## src/rtl/mem_arbiter_pkg.sv

```systemverilog
// Shared definitions for mem_arbiter: FSM state encodings, client ids and default widths.
// Imported by mem_arbiter and arb_pick2.
package mem_arbiter_pkg;

    localparam int unsigned AddrWDefault = 28;
    localparam int unsigned DataWDefault = 128;

    typedef enum logic [1:0] {
        StIdle    = 2'b00,
        StGntI    = 2'b01,
        StGntD    = 2'b10,
        StRelease = 2'b11
    } arb_state_e;

    typedef enum logic {
        ClientI = 1'b0,
        ClientD = 1'b1
    } client_e;

    function automatic client_e other_client(input client_e c);
        return (c == ClientI) ? ClientD : ClientI;
    endfunction

endpackage

```

## src/rtl/arb_pick2.sv

```systemverilog
// Combinational two-way chooser between the I-cache and D-cache requests.
// ARB_ROUND_ROBIN_EN selects round-robin tie-breaking; otherwise the D-cache wins ties.
module arb_pick2 import mem_arbiter_pkg::*; (
    input  logic    req_i,
    input  logic    req_d,
    input  client_e rr_ptr,
    output logic    any_req,
    output client_e grant
);

    assign any_req = req_i | req_d;

`ifdef ARB_ROUND_ROBIN_EN
    always_comb begin
        if (req_i && req_d) begin
            grant = rr_ptr;
        end else if (req_d) begin
            grant = ClientD;
        end else begin
            grant = ClientI;
        end
    end
`else
    logic unused_rr_ptr;
    assign unused_rr_ptr = rr_ptr;

    always_comb begin
        grant = req_d ? ClientD : ClientI;
    end
`endif

endmodule

```

## src/rtl/mem_arbiter.sv

```systemverilog
// Arbiter between the I-cache and D-cache miss ports and the single memory port.
// Tie-break policy is selected by ARB_ROUND_ROBIN_EN (default: fixed D-cache priority).
module mem_arbiter import mem_arbiter_pkg::*; #(
    parameter int unsigned ADDR_W = AddrWDefault,
    parameter int unsigned DATA_W = DataWDefault
) (
    input  logic              clk,
    input  logic              proc_reset_n,
    input  logic              ic_read,
    input  logic              ic_write,
    input  logic [ADDR_W-1:0] ic_addr,
    input  logic [DATA_W-1:0] ic_wdata,
    output logic              ic_ready,
    output logic [DATA_W-1:0] ic_rdata,
    input  logic              dc_read,
    input  logic              dc_write,
    input  logic [ADDR_W-1:0] dc_addr,
    input  logic [DATA_W-1:0] dc_wdata,
    output logic              dc_ready,
    output logic [DATA_W-1:0] dc_rdata,
    output logic              mem_read,
    output logic              mem_write,
    output logic [ADDR_W-1:0] mem_addr,
    output logic [DATA_W-1:0] mem_wdata,
    input  logic [DATA_W-1:0] mem_rdata,
    input  logic              mem_ready
);

    arb_state_e state_q, state_d;
    logic       req_i, req_d, any_req;
    client_e    pick;
    client_e    rr_ptr;

    assign req_i = ic_read | ic_write;
    assign req_d = dc_read | dc_write;

`ifdef ARB_ROUND_ROBIN_EN
    client_e rr_q, rr_d;
    assign rr_ptr = rr_q;
`else
    assign rr_ptr = ClientI;
`endif

    arb_pick2 u_pick (
        .req_i   (req_i),
        .req_d   (req_d),
        .rr_ptr  (rr_ptr),
        .any_req (any_req),
        .grant   (pick)
    );

    always_comb begin
        state_d = state_q;
`ifdef ARB_ROUND_ROBIN_EN
        rr_d    = rr_q;
`endif
        unique case (state_q)
            StIdle: begin
                if (any_req) begin
                    state_d = (pick == ClientD) ? StGntD : StGntI;
`ifdef ARB_ROUND_ROBIN_EN
                    rr_d    = other_client(pick);
`endif
                end
            end
            // A dropped request before mem_ready is a protocol error: abandon silently.
            StGntI: begin
                if (mem_ready) begin
                    state_d = StRelease;
                end else if (!req_i) begin
                    state_d = StIdle;
                end
            end
            StGntD: begin
                if (mem_ready) begin
                    state_d = StRelease;
                end else if (!req_d) begin
                    state_d = StIdle;
                end
            end
            StRelease: begin
                state_d = StIdle;
            end
        endcase
    end

    always_ff @(posedge clk) begin
        if (!proc_reset_n) begin
            state_q <= StIdle;
`ifdef ARB_ROUND_ROBIN_EN
            rr_q    <= ClientI;
`endif
        end else begin
            state_q <= state_d;
`ifdef ARB_ROUND_ROBIN_EN
            rr_q    <= rr_d;
`endif
        end
    end

    // Ready is masked during reset so an abandoned access never completes to a client.
    always_comb begin
        mem_read  = 1'b0;
        mem_write = 1'b0;
        mem_addr  = '0;
        mem_wdata = '0;
        ic_ready  = 1'b0;
        ic_rdata  = '0;
        dc_ready  = 1'b0;
        dc_rdata  = '0;
        case (state_q)
            StGntI: begin
                mem_write = ic_write;
                mem_read  = ic_read & ~ic_write;
                mem_addr  = ic_addr;
                mem_wdata = ic_wdata;
                ic_ready  = mem_ready & proc_reset_n;
                ic_rdata  = mem_rdata;
            end
            StGntD: begin
                mem_write = dc_write;
                mem_read  = dc_read & ~dc_write;
                mem_addr  = dc_addr;
                mem_wdata = dc_wdata;
                dc_ready  = mem_ready & proc_reset_n;
                dc_rdata  = mem_rdata;
            end
            default: ;
        endcase
    end

    a_ready_onehot: assert property (@(posedge clk) !(ic_ready && dc_ready));
    a_strobe_excl:  assert property (@(posedge clk) !(mem_read && mem_write));
    a_release_one:  assert property (@(posedge clk) disable iff (!proc_reset_n)
                                     (state_q == StRelease) |=> (state_q == StIdle));

endmodule

```

## config.mk

```make
export PLATFORM = ihp-sg13g2
export DESIGN_NAME = mem_arbiter
export DESIGN_NICKNAME = d
export VERILOG_FILES = /design/src/rtl/mem_arbiter_pkg.sv /design/src/rtl/arb_pick2.sv /design/src/rtl/mem_arbiter.sv
export SDC_FILE = /design/constraint.sdc
export NUM_CORES = 1
export LEC_CHECK = 0
export ABC_AREA = 0
export BUFFER_PORTS_ARGS = -buffer_cell sg13g2_buf_1
export CORE_AREA = 25 25 271 274
export CTS_CLUSTER_DIAMETER = 40
export DETAILED_ROUTE_END_ITERATION = 10
export DIE_AREA = 0 0 296 299
export HOLD_SLACK_MARGIN = 0.08
export PLACE_DENSITY = 0.51
export SLEW_MARGIN = 20
export SYNTH_ARGS = -nofsm -noshare
export SYNTH_HDL_FRONTEND = slang
export SYNTH_SLANG_ARGS = --single-unit
```

## constraint.sdc

```tcl
create_clock -name clk -period 1.05 [get_ports clk]
set_clock_uncertainty 0.05 [all_clocks]
set_input_delay 0.105 -clock clk [delete_from_list [all_inputs] [get_ports clk]]
set_output_delay 0.105 -clock clk [all_outputs]
set_load 0.03 [all_outputs]
```

==> impl_metrics.env, run 1 <==
export IMPL_status="finished, violations left"
export IMPL_violations="setup timing"
export IMPL_setup_ws_ps=-242.0
export IMPL_routed_via_density=5.751
export IMPL_finalCritPeriodShare_pct=123.0
export IMPL_die_w_um=296
export IMPL_h_tree_depth=1
export IMPL_synth_area_um2=6563
export IMPL_critical_path_required_ps=890
export IMPL_irDropWorstVdd_v=0.005267
export IMPL_clockBufferDepth=2
export IMPL_ant_nets=0
export IMPL_multiInputGateArea_um2=4380
export IMPL_finalCoreUtilization_pct=37.25
export IMPL_place_gp_congestion=0.7115
export IMPL_ys_types=20
export IMPL_cts_sinks=2
export IMPL_via_count=9293
export IMPL_mostFrequentLayoutCell="buf_1"
export IMPL_root_buffer="buf_8"
export IMPL_startpoint_type="flop"
export IMPL_crit_arrival_ps=1140
export IMPL_hold_class="primary input to flop"
export IMPL_yosysSeqAreaShare_pct=1.494
export IMPL_avgSynthCellArea_um2=10.00
export IMPL_grt_max_degree=9
export IMPL_syn_inst=656
export IMPL_fp_coreArea_um2=60270
export IMPL_period_needed_ps=1292
export IMPL_slew_violations=0
export IMPL_ys_ff_latch=2
export IMPL_post_route_cell_area_um2=22450
export IMPL_power_density_nw_per_um2=373.7
export IMPL_finalWirelength_um=85740
export IMPL_path_clk_slew_ps=20
export IMPL_synth_top_cells_by_area="and2_1 (35%), a22oi_1 (26%), buf_8 (18%), inv_1 (13%), buf_2 (1.7%)"
export IMPL_largest_register="state_q"
export IMPL_top_regs="state_q x2"
export IMPL_drv_fanout=0
export IMPL_grt_pass1_wl_um=106500
export IMPL_port_buffers=862
export IMPL_setup_tns_ps=-57970
export IMPL_power_leakage_nw=2781
export IMPL_fmax_mhz=774.0
export IMPL_yosys_warnings=1
export IMPL_register_area_um2=101.6
export IMPL_path_max_fanout=7
export IMPL_nWellTaps=0
export IMPL_nets=2065
export IMPL_largest_reg_flops=2
export IMPL_worstSkewPairLatency_ps=120
export IMPL_num_antenna_cells=0
export IMPL_max_slew_worst_pin_slew_ps=214.4
export IMPL_final_cell_mix="buf_1 (466), buf_8 (464), and2_1 (166), a22oi_1 (157), inv_1 (123)"
export IMPL_start_util_pct=10.89
export IMPL_worstSetupPathType="flop to output port"
export IMPL_rows=65
export IMPL_layout_drive_gt1_share_pct=42.64
export IMPL_grt_ovfl_total=0
export IMPL_cts_buffers_inserted=3
export IMPL_cap_violations=0
export IMPL_drt_iter0_drc=1046
export IMPL_hold_buffers=0
export IMPL_grt_pass1_vias=8882
export IMPL_die_area_um2=88500
export IMPL_setup_viol=417
export IMPL_die_y_um=299
export IMPL_area_growth_pct=242.1
export IMPL_drtPass1Iterations=5
export IMPL_tritoncts="done"
export IMPL_synth_largest_area_cell="and2_1"
export IMPL_hold_viol_final=0
export IMPL_wl_per_cell_um=53.05
export IMPL_dp_hpwl_um=72450
export IMPL_track_usage_pct=11.81
export IMPL_slew_headroom_pct=91.45
export IMPL_ioPinCount=863
export IMPL_fillers=3683
export IMPL_drc_errors=0
export IMPL_antenna_found_initial=11
export IMPL_cp_end_kind="output port"
export IMPL_rsz0062_at_grt="true"
export IMPL_placed_cell_area_um2=14800
export IMPL_synth_top_area_share_pct=35.42
[path summary, 6_finish.rpt]
path                                      to  slack [ps]  cells after the start         start
worst max-delay path            ic_rdata[13]        -240                      7    state_q[0]
worst min-delay path              state_q[1]         140                      3  proc_reset_n
worst max register to register    state_q[0]         -60                      8    state_q[0]
worst min register to register    state_q[1]         360                      3    state_q[0]
[cells in the mapped netlist]
library cell and n:
nand3_1 1, a21oi_1 1, nor2_1 1, a21o_1 1
buf_16 2, inv_1 159, and3_1 1, and3_2 1
or2_1 1, nand2_1 3, dfrbpq_1 2, nand4_1 1
nand3b_1 3, tiehi 1, buf_8 50, buf_2 12
nor2b_2 2, or3_1 1, and2_1 256, a22oi_1 157
[metal layers]
| metal | routed length, um | track usage, % | vias to the layer above |
|---|---|---|---|
| Metal1 | - | - | 4015 |
| Metal2 | 40690 | 27.83 | 4567 |
| Metal3 | 37560 | 18.73 | 655 |
| Metal4 | 7033 | 1.769 | 56 |
| Metal5 | 451 | 0.03459 | - |
[worst max-delay path, stage by stage (launching register included)]
cell and delay (ps):
dfrbpq_2 180, nor2b_2 160, buf_2 130, buf_16 90, buf_8 90, buf_8 80, and2_1 160, buf_8 120
[where the power goes]
part           internal [mW]  total [mW]  switching, mW
logic                   4.37        8.02           3.64
clock network          0.208       0.253         0.0424
registers              0.116       0.119        0.00320
[layout make-up]
type,count,area share (%)
flip-flops and latches,2,0.4526
clock buffers,3,0.3152
inverters,159,4.146
repair buffers,1020,75.51
tie cells,2,0.06466
multi-input cells,430,19.51
[repair_timing]
action                                   CTS  global route
endpoints found under the setup margin   418           416
resized for setup                       1011           225
cloned                                     0             0
setup buffers                             21            10
pin swaps                                115            65
[per-stage QoR]
stage	std cells	hold slack (ps)	setup WS, ps	power [mW]
global placement	1585	260.0	-229.6	5.335
detailed placement	1587	274.7	-294.7	5.349
floorplan	657	134.4	113.9	2.809
finish	1616	144.5	-242.0	8.390
global route	1616	157.7	-336.2	8.704
CTS	1609	144.5	-262.5	7.638
[cells by family after synthesis]
| kind of cell | after synthesis | share of synthesized area [%] |
|---|---|---|
| and+or+nand+nor | 271 | 37.86 |
| buffers and inverters | 223 | 34.23 |
| AOI/OAI and AO/OA | 159 | 26.31 |
| DFF | 2 | 1.494 |
| other | 1 | 0.1107 |
No activity file was read; power rests on OpenSTA's default activity.
==> inputs of run 2 (changes only) <==
==> constraint.sdc (replaced) <==
create_clock -name clk -period 1.05 [get_ports clk]
set_clock_uncertainty 0.05 [all_clocks]
set_input_delay 0.0525 -clock clk [delete_from_list [all_inputs] [get_ports clk]]
set_output_delay 0.0525 -clock clk [all_outputs]
set_load 0.03 [all_outputs]
==> run 2 against run 1 <==
The run still ends with setup timing unresolved. Worst hold slack worse by 30 ps. Worst setup slack better by 51 ps. Combinational power is 2.7% higher. Sequential share of layout area hardly changed. Non-clock buffer count is 1 lower. Power is 2.7% higher. Die area stayed put. First-iteration DRC count is 7.5% higher. Clock power hardly changed.
==> impl_metrics.env, run 2 (synthesis results as in run 1) <==
export IMPL_max_slew_worst_pin_slew_ps=201.9
export IMPL_grt_pass1_vias=8910
export IMPL_grt_ovfl_total=0
export IMPL_cts_sinks=2
export IMPL_nets=2064
export IMPL_metal2_usage_pct=27.39
export IMPL_num_antenna_cells=0
export IMPL_cts_buffers_inserted=3
export IMPL_finalCritPeriodShare_pct=118.2
export IMPL_ant_nets=0
export IMPL_track_usage_pct=11.69
export IMPL_fp_coreArea_um2=60270
export IMPL_fillers=3667
export IMPL_path_common_cell="buf_8"
export IMPL_dp_slack_ps=-281.5
export IMPL_grt_pass1_wl_um=105500
export IMPL_nWellTaps=0
export IMPL_ioPinCount=863
export IMPL_final_cell_mix="buf_1 (463), buf_8 (462), and2_1 (184), a22oi_1 (157), inv_1 (129)"
export IMPL_place_gp_congestion=0.7102
export IMPL_path_clk_slew_ps=20
export IMPL_whs_path_depth=3
export IMPL_dp_cells=1587
export IMPL_grt_busiest_layer="Metal2"
export IMPL_area_growth_pct=250.0
export IMPL_rows=65
export IMPL_path_max_fanout=8
export IMPL_tritoncts="done"
export IMPL_hold_class="primary input to flop"
export IMPL_metal3_wirelength_um=38240
export IMPL_whs_endpoint="state_q[1]"
export IMPL_setup_ws_ps=-191.1
export IMPL_use_metal4_pct=1.788
export IMPL_setup_tns_ps=-46940
export IMPL_port_buffers=862
export IMPL_multiInputGateArea_um2=4356
export IMPL_power_leakage_nw=2760
export IMPL_whs_ps=114.5
export IMPL_hold_viol_final=0
export IMPL_die_y_um=299
export IMPL_cpPeakStageDelay_ps=190
export IMPL_layout_drive_gt1_share_pct=41.36
export IMPL_path_cells="buf_8 -> nor2b_2 -> buf_2 -> buf_16 -> buf_16 -> buf_8 -> a22oi_1 -> inv_1 -> buf_8"
export IMPL_cap_violations=0
export IMPL_grt_max_degree=9
export IMPL_wl_metal2_um=41230
export IMPL_drc_errors=0
export IMPL_startpoint_type="flop"
export IMPL_r2r_end="state_q[0]"
export IMPL_fmax_mhz=805.7
export IMPL_period_needed_ps=1241
export IMPL_largest_reg_flops=2
export IMPL_crit_arrival_ps=1140
export IMPL_largest_register="state_q"
export IMPL_routed_via_density=5.858
export IMPL_root_buffer="buf_8"
export IMPL_die_area_um2=88500
export IMPL_start_util_pct=10.89
export IMPL_worstSkewPairLatency_ps=120
export IMPL_cpMaxStageDelayCell="dfrbpq_2"
export IMPL_worstSetupPathType="flop to output port"
export IMPL_fin_cells=1615
export IMPL_drt_iter0_drc=1124
export IMPL_hp_start="mem_ready"
export IMPL_violations="setup timing"
export IMPL_power_density_nw_per_um2=375.2
export IMPL_via_count=9461
export IMPL_setup_viol=417
export IMPL_metal4_wirelength_um=7778
export IMPL_drtPass1Iterations=5
export IMPL_rsz0062_at_grt="true"
export IMPL_r2r_slack_ps=-110
export IMPL_mostFrequentLayoutCell="buf_1"
export IMPL_clockBufferDepth=2
export IMPL_critical_path_required_ps=950
export IMPL_irDropWorstVdd_v=0.005365
export IMPL_h_tree_depth=1
export IMPL_top_regs="state_q x2"
export IMPL_status="finished, violations left"
export IMPL_grt_util_metal3_pct=18.63
export IMPL_slew_headroom_pct=91.95
export IMPL_wl_per_cell_um=54.19
export IMPL_antenna_found_initial=7
export IMPL_r2r_start="state_q[0]"
export IMPL_finalCoreUtilization_pct=38.11
export IMPL_die_w_um=296
export IMPL_drv_fanout=0
export IMPL_slew_violations=0
export IMPL_dp_hpwl_um=72560
export IMPL_cp_end_kind="output port"
export IMPL_ff2ff_path_depth=8
export IMPL_finalWirelength_um=87510
export IMPL_register_area_um2=101.6
==> run 2: routing by layer <==
metal   vias up  part of all wire, %
Metal3      720                   44
Metal2     4696                   47
Metal4       36                  8.9
Metal5        -                 0.30
Metal1     4009                    -
==> run 2: cell type report <==
type	count	share of cell area, %
Tie cell	2	0.06320
Clock buffer	3	0.3081
Inverter	159	4.005
Sequential cell	2	0.4424
Multi-Input combinational cell	430	18.97
Timing Repair Buffer	1019	76.21
==> run 2: timing repair <==
action | 4_1_cts | 5_1_grt
pin swaps | 100 | 53
setup buffers | 20 | 10
endpoints found under the hold margin | 1 | 0
hold buffers | 1 | 0
setup endpoints to repair | 418 | 418
cloned | 0 | 0
gates resized for setup | 870 | 404
==> run 2: worst max-delay path by stage <==
stage	to	cells past startpoint	slack [ps]	startpoint
after CTS	mem_wdata[125]	9	-220	state_q[0]
after global routing	mem_addr[25]	8	-300	state_q[0]
final	mem_wdata[68]	9	-190	state_q[0]
after detailed placement	mem_wdata[125]	9	-280	state_q[0]
after global placement	mem_wdata[59]	7	-180	state_q[0]
after floorplan	state_q[0]	5	110	state_q[1]
==> run 2: metrics by stage <==
stage | cell area, um2 | power, mW
2_1_floorplan | 6570 | 2.809
3_3_place_gp | 14790 | 5.337
3_5_place_dp | 14800 | 5.356
4_1_cts | 20190 | 7.455
5_1_grt | 22970 | 8.941
6_report | 22970 | 8.617
==> run 2: worst max-delay path, delay by kind of cell, from the launching register on <==
family / cells / cell delay, ps
flops: 1 / 190
buf+inv: 7 / 640
simple gates: 1 / 100
compound gates: 1 / 90
==> run 2: power breakdown <==
group	internal (mW)	switching [mW]
Sequential	0.116	0.00509
Clock	0.208	0.0444
Combinational	4.54	3.70
Total	4.87	3.75
==> inputs of run 3 (changes only) <==
--- a/config.mk
+++ b/config.mk
@@ -16,4 +16,5 @@
 export SLEW_MARGIN = 20
 export SYNTH_ARGS = -nofsm -noshare
 export SYNTH_HDL_FRONTEND = slang
+export SYNTH_HIERARCHICAL = 1
 export SYNTH_SLANG_ARGS = --single-unit
==> run 3 against run 2 <==
The run still ends with setup timing unresolved. Critical path depth decreased by 1. Fmax increased by 2.2%. Register-to-register slack gained 360 ps. Core utilization about the same. Sequential cell count did not move. Combinational power increased by 12%. Area after synthesis is 5.8% higher. Design area barely moved. Wire length down 9.6%. Largest cell class unchanged.
==> impl_metrics.env, run 3 <==
export IMPL_status="finished, violations left"
export IMPL_violations="setup timing"
export IMPL_whs_ps=116.9
export IMPL_cts_sinks=2
export IMPL_cpMaxStageDelayCell="nor2b_2"
export IMPL_root_buffer="buf_8"
export IMPL_fp_coreArea_um2=60270
export IMPL_setup_viol=415
export IMPL_grt_pass1_vias=8974
export IMPL_top_regs="state_q x2"
export IMPL_cpPeakStageDelay_ps=190
export IMPL_routed_via_density=5.732
export IMPL_port_buffers=862
export IMPL_dp_slack_ps=-309.9
export IMPL_drc_errors=0
export IMPL_power_leakage_nw=2773
export IMPL_max_slew_worst_pin_slew_ps=229.6
export IMPL_grt_max_degree=9
export IMPL_wl_per_cell_um=48.63
export IMPL_ioPinCount=863
export IMPL_r2r_slack_ps=250
export IMPL_worstSkewPairLatency_ps=120
export IMPL_period_needed_ps=1215
export IMPL_dp_hpwl_um=63310
export IMPL_num_antenna_cells=0
export IMPL_cap_violations=0
export IMPL_nets=2075
export IMPL_drtPass1Iterations=5
export IMPL_startpoint_type="flop"
export IMPL_cts_buffers_inserted=3
export IMPL_path_max_fanout=8
export IMPL_r2r_end="state_q[0]"
export IMPL_grt_pass1_wl_um=100300
export IMPL_slew_violations=0
export IMPL_setup_tns_ps=-41520
export IMPL_hold_viol_final=0
export IMPL_hold_buffers=0
export IMPL_irDropWorstVdd_v=0.01022
export IMPL_r2r_start="state_q[0]"
export IMPL_worstSetupPathType="flop to output port"
export IMPL_yosys_warnings=4
export IMPL_die_y_um=299
export IMPL_nWellTaps=0
export IMPL_avgSynthCellArea_um2=10.52
export IMPL_power_mw=9.563
export IMPL_antenna_found_initial=0
export IMPL_tritoncts="done"
export IMPL_h_tree_depth=1
export IMPL_start_util_pct=11.52
export IMPL_finalCritPeriodShare_pct=115.7
export IMPL_crit_arrival_ps=1110
export IMPL_whs_path_depth=3
export IMPL_path_clk_slew_ps=20
export IMPL_worstSetupStartpoint="state_q[0]"
export IMPL_grt_ovfl_total=0
export IMPL_die_w_um=296
export IMPL_layout_drive_gt1_share_pct=41.27
export IMPL_synth_area_um2=6946
export IMPL_largest_reg_flops=2
export IMPL_clockBufferDepth=2
export IMPL_power_density_nw_per_um2=416.3
export IMPL_rows=65
export IMPL_syn_inst=660
export IMPL_largest_register="state_q"
export IMPL_final_cell_mix="buf_8 (477), buf_1 (470), and2_1 (173), a22oi_1 (157), inv_1 (134)"
export IMPL_hold_class="primary input to flop"
export IMPL_cp_end_kind="output port"
export IMPL_hp_start="proc_reset_n"
export IMPL_drv_fanout=0
export IMPL_slew_headroom_pct=90.84
export IMPL_whs_endpoint="state_q[1]"
export IMPL_drt_iter0_drc=885
export IMPL_finalWirelength_um=79080
export IMPL_rsz0062_at_grt="true"
export IMPL_critical_path_required_ps=950
export IMPL_place_gp_congestion=0.7320
export IMPL_track_usage_pct=10.86
export IMPL_ant_nets=0
export IMPL_via_count=9320
export IMPL_fmax_mhz=823.1
export IMPL_path_cells="nor2b_2 -> buf_8 -> buf_16 -> buf_16 -> buf_16 -> a22oi_1 -> inv_1 -> buf_8"
export IMPL_mostFrequentLayoutCell="buf_8"
export IMPL_path_common_cell="buf_16"
export IMPL_setup_ws_ps=-165.0
export IMPL_area_growth_pct=230.7
export IMPL_die_area_um2=88500
export IMPL_finalCoreUtilization_pct=38.11
export IMPL_ff2ff_path_depth=4
run 3: critical path: cells and delay by family (launching register included):
| family | cells | cell delay (ps) |
|---|---|---|
| compound gates | 1 | 90 |
| flops | 1 | 180 |
| buf+inv | 6 | 510 |
| simple gates | 1 | 190 |
run 3: final cells by class:
type / count / area (um2)
clock buffer: 3 / 70.76
fill: 3611 / 37300
tie: 2 / 14.52
timing repair buffer: 1027 / 17480
sequential: 2 / 101.6
multi-input combinational: 434 / 4396
inverter: 158 / 903.6
run 3: worst max path at each step:
stage	endpoint	slack, ps	depth (start not counted)
floorplan	dc_ready	150	5
global placement	ic_rdata[87]	-110	6
detailed placement	ic_rdata[87]	-310	7
CTS	mem_wdata[94]	-210	8
global route	mem_wdata[72]	-250	8
finish	mem_wdata[94]	-160	8
run 3: metrics by stage:
| step | cells | area (um2) |
|---|---|---|
| final | 1626 | 22970 |
| after global routing | 1626 | 22970 |
| after CTS | 1623 | 22020 |
| after detailed placement | 1599 | 14260 |
| after global placement | 1592 | 14210 |
| after floorplan | 661 | 6953 |
run 3: timing repair:
item                                    in CTS  in global routing
resized for setup                         1184                197
setup buffers                               23                  7
gates cloned                                 0                  0
pin swaps                                  123                 51
endpoints found under the setup margin     415                415
run 3: power by group:
part           internal [mW]  switching, mW
sequential             0.118        0.00472
combinational           5.17           4.01
clock                  0.208         0.0445
total                   5.50           4.06
run 3: per-layer routing:
layer / global-route usage (%) / wire (um)
Metal2: 27.48 / 40100
Metal5: 0.04611 / 169
Metal3: 16.29 / 33170
Metal4: 0.9328 / 5640
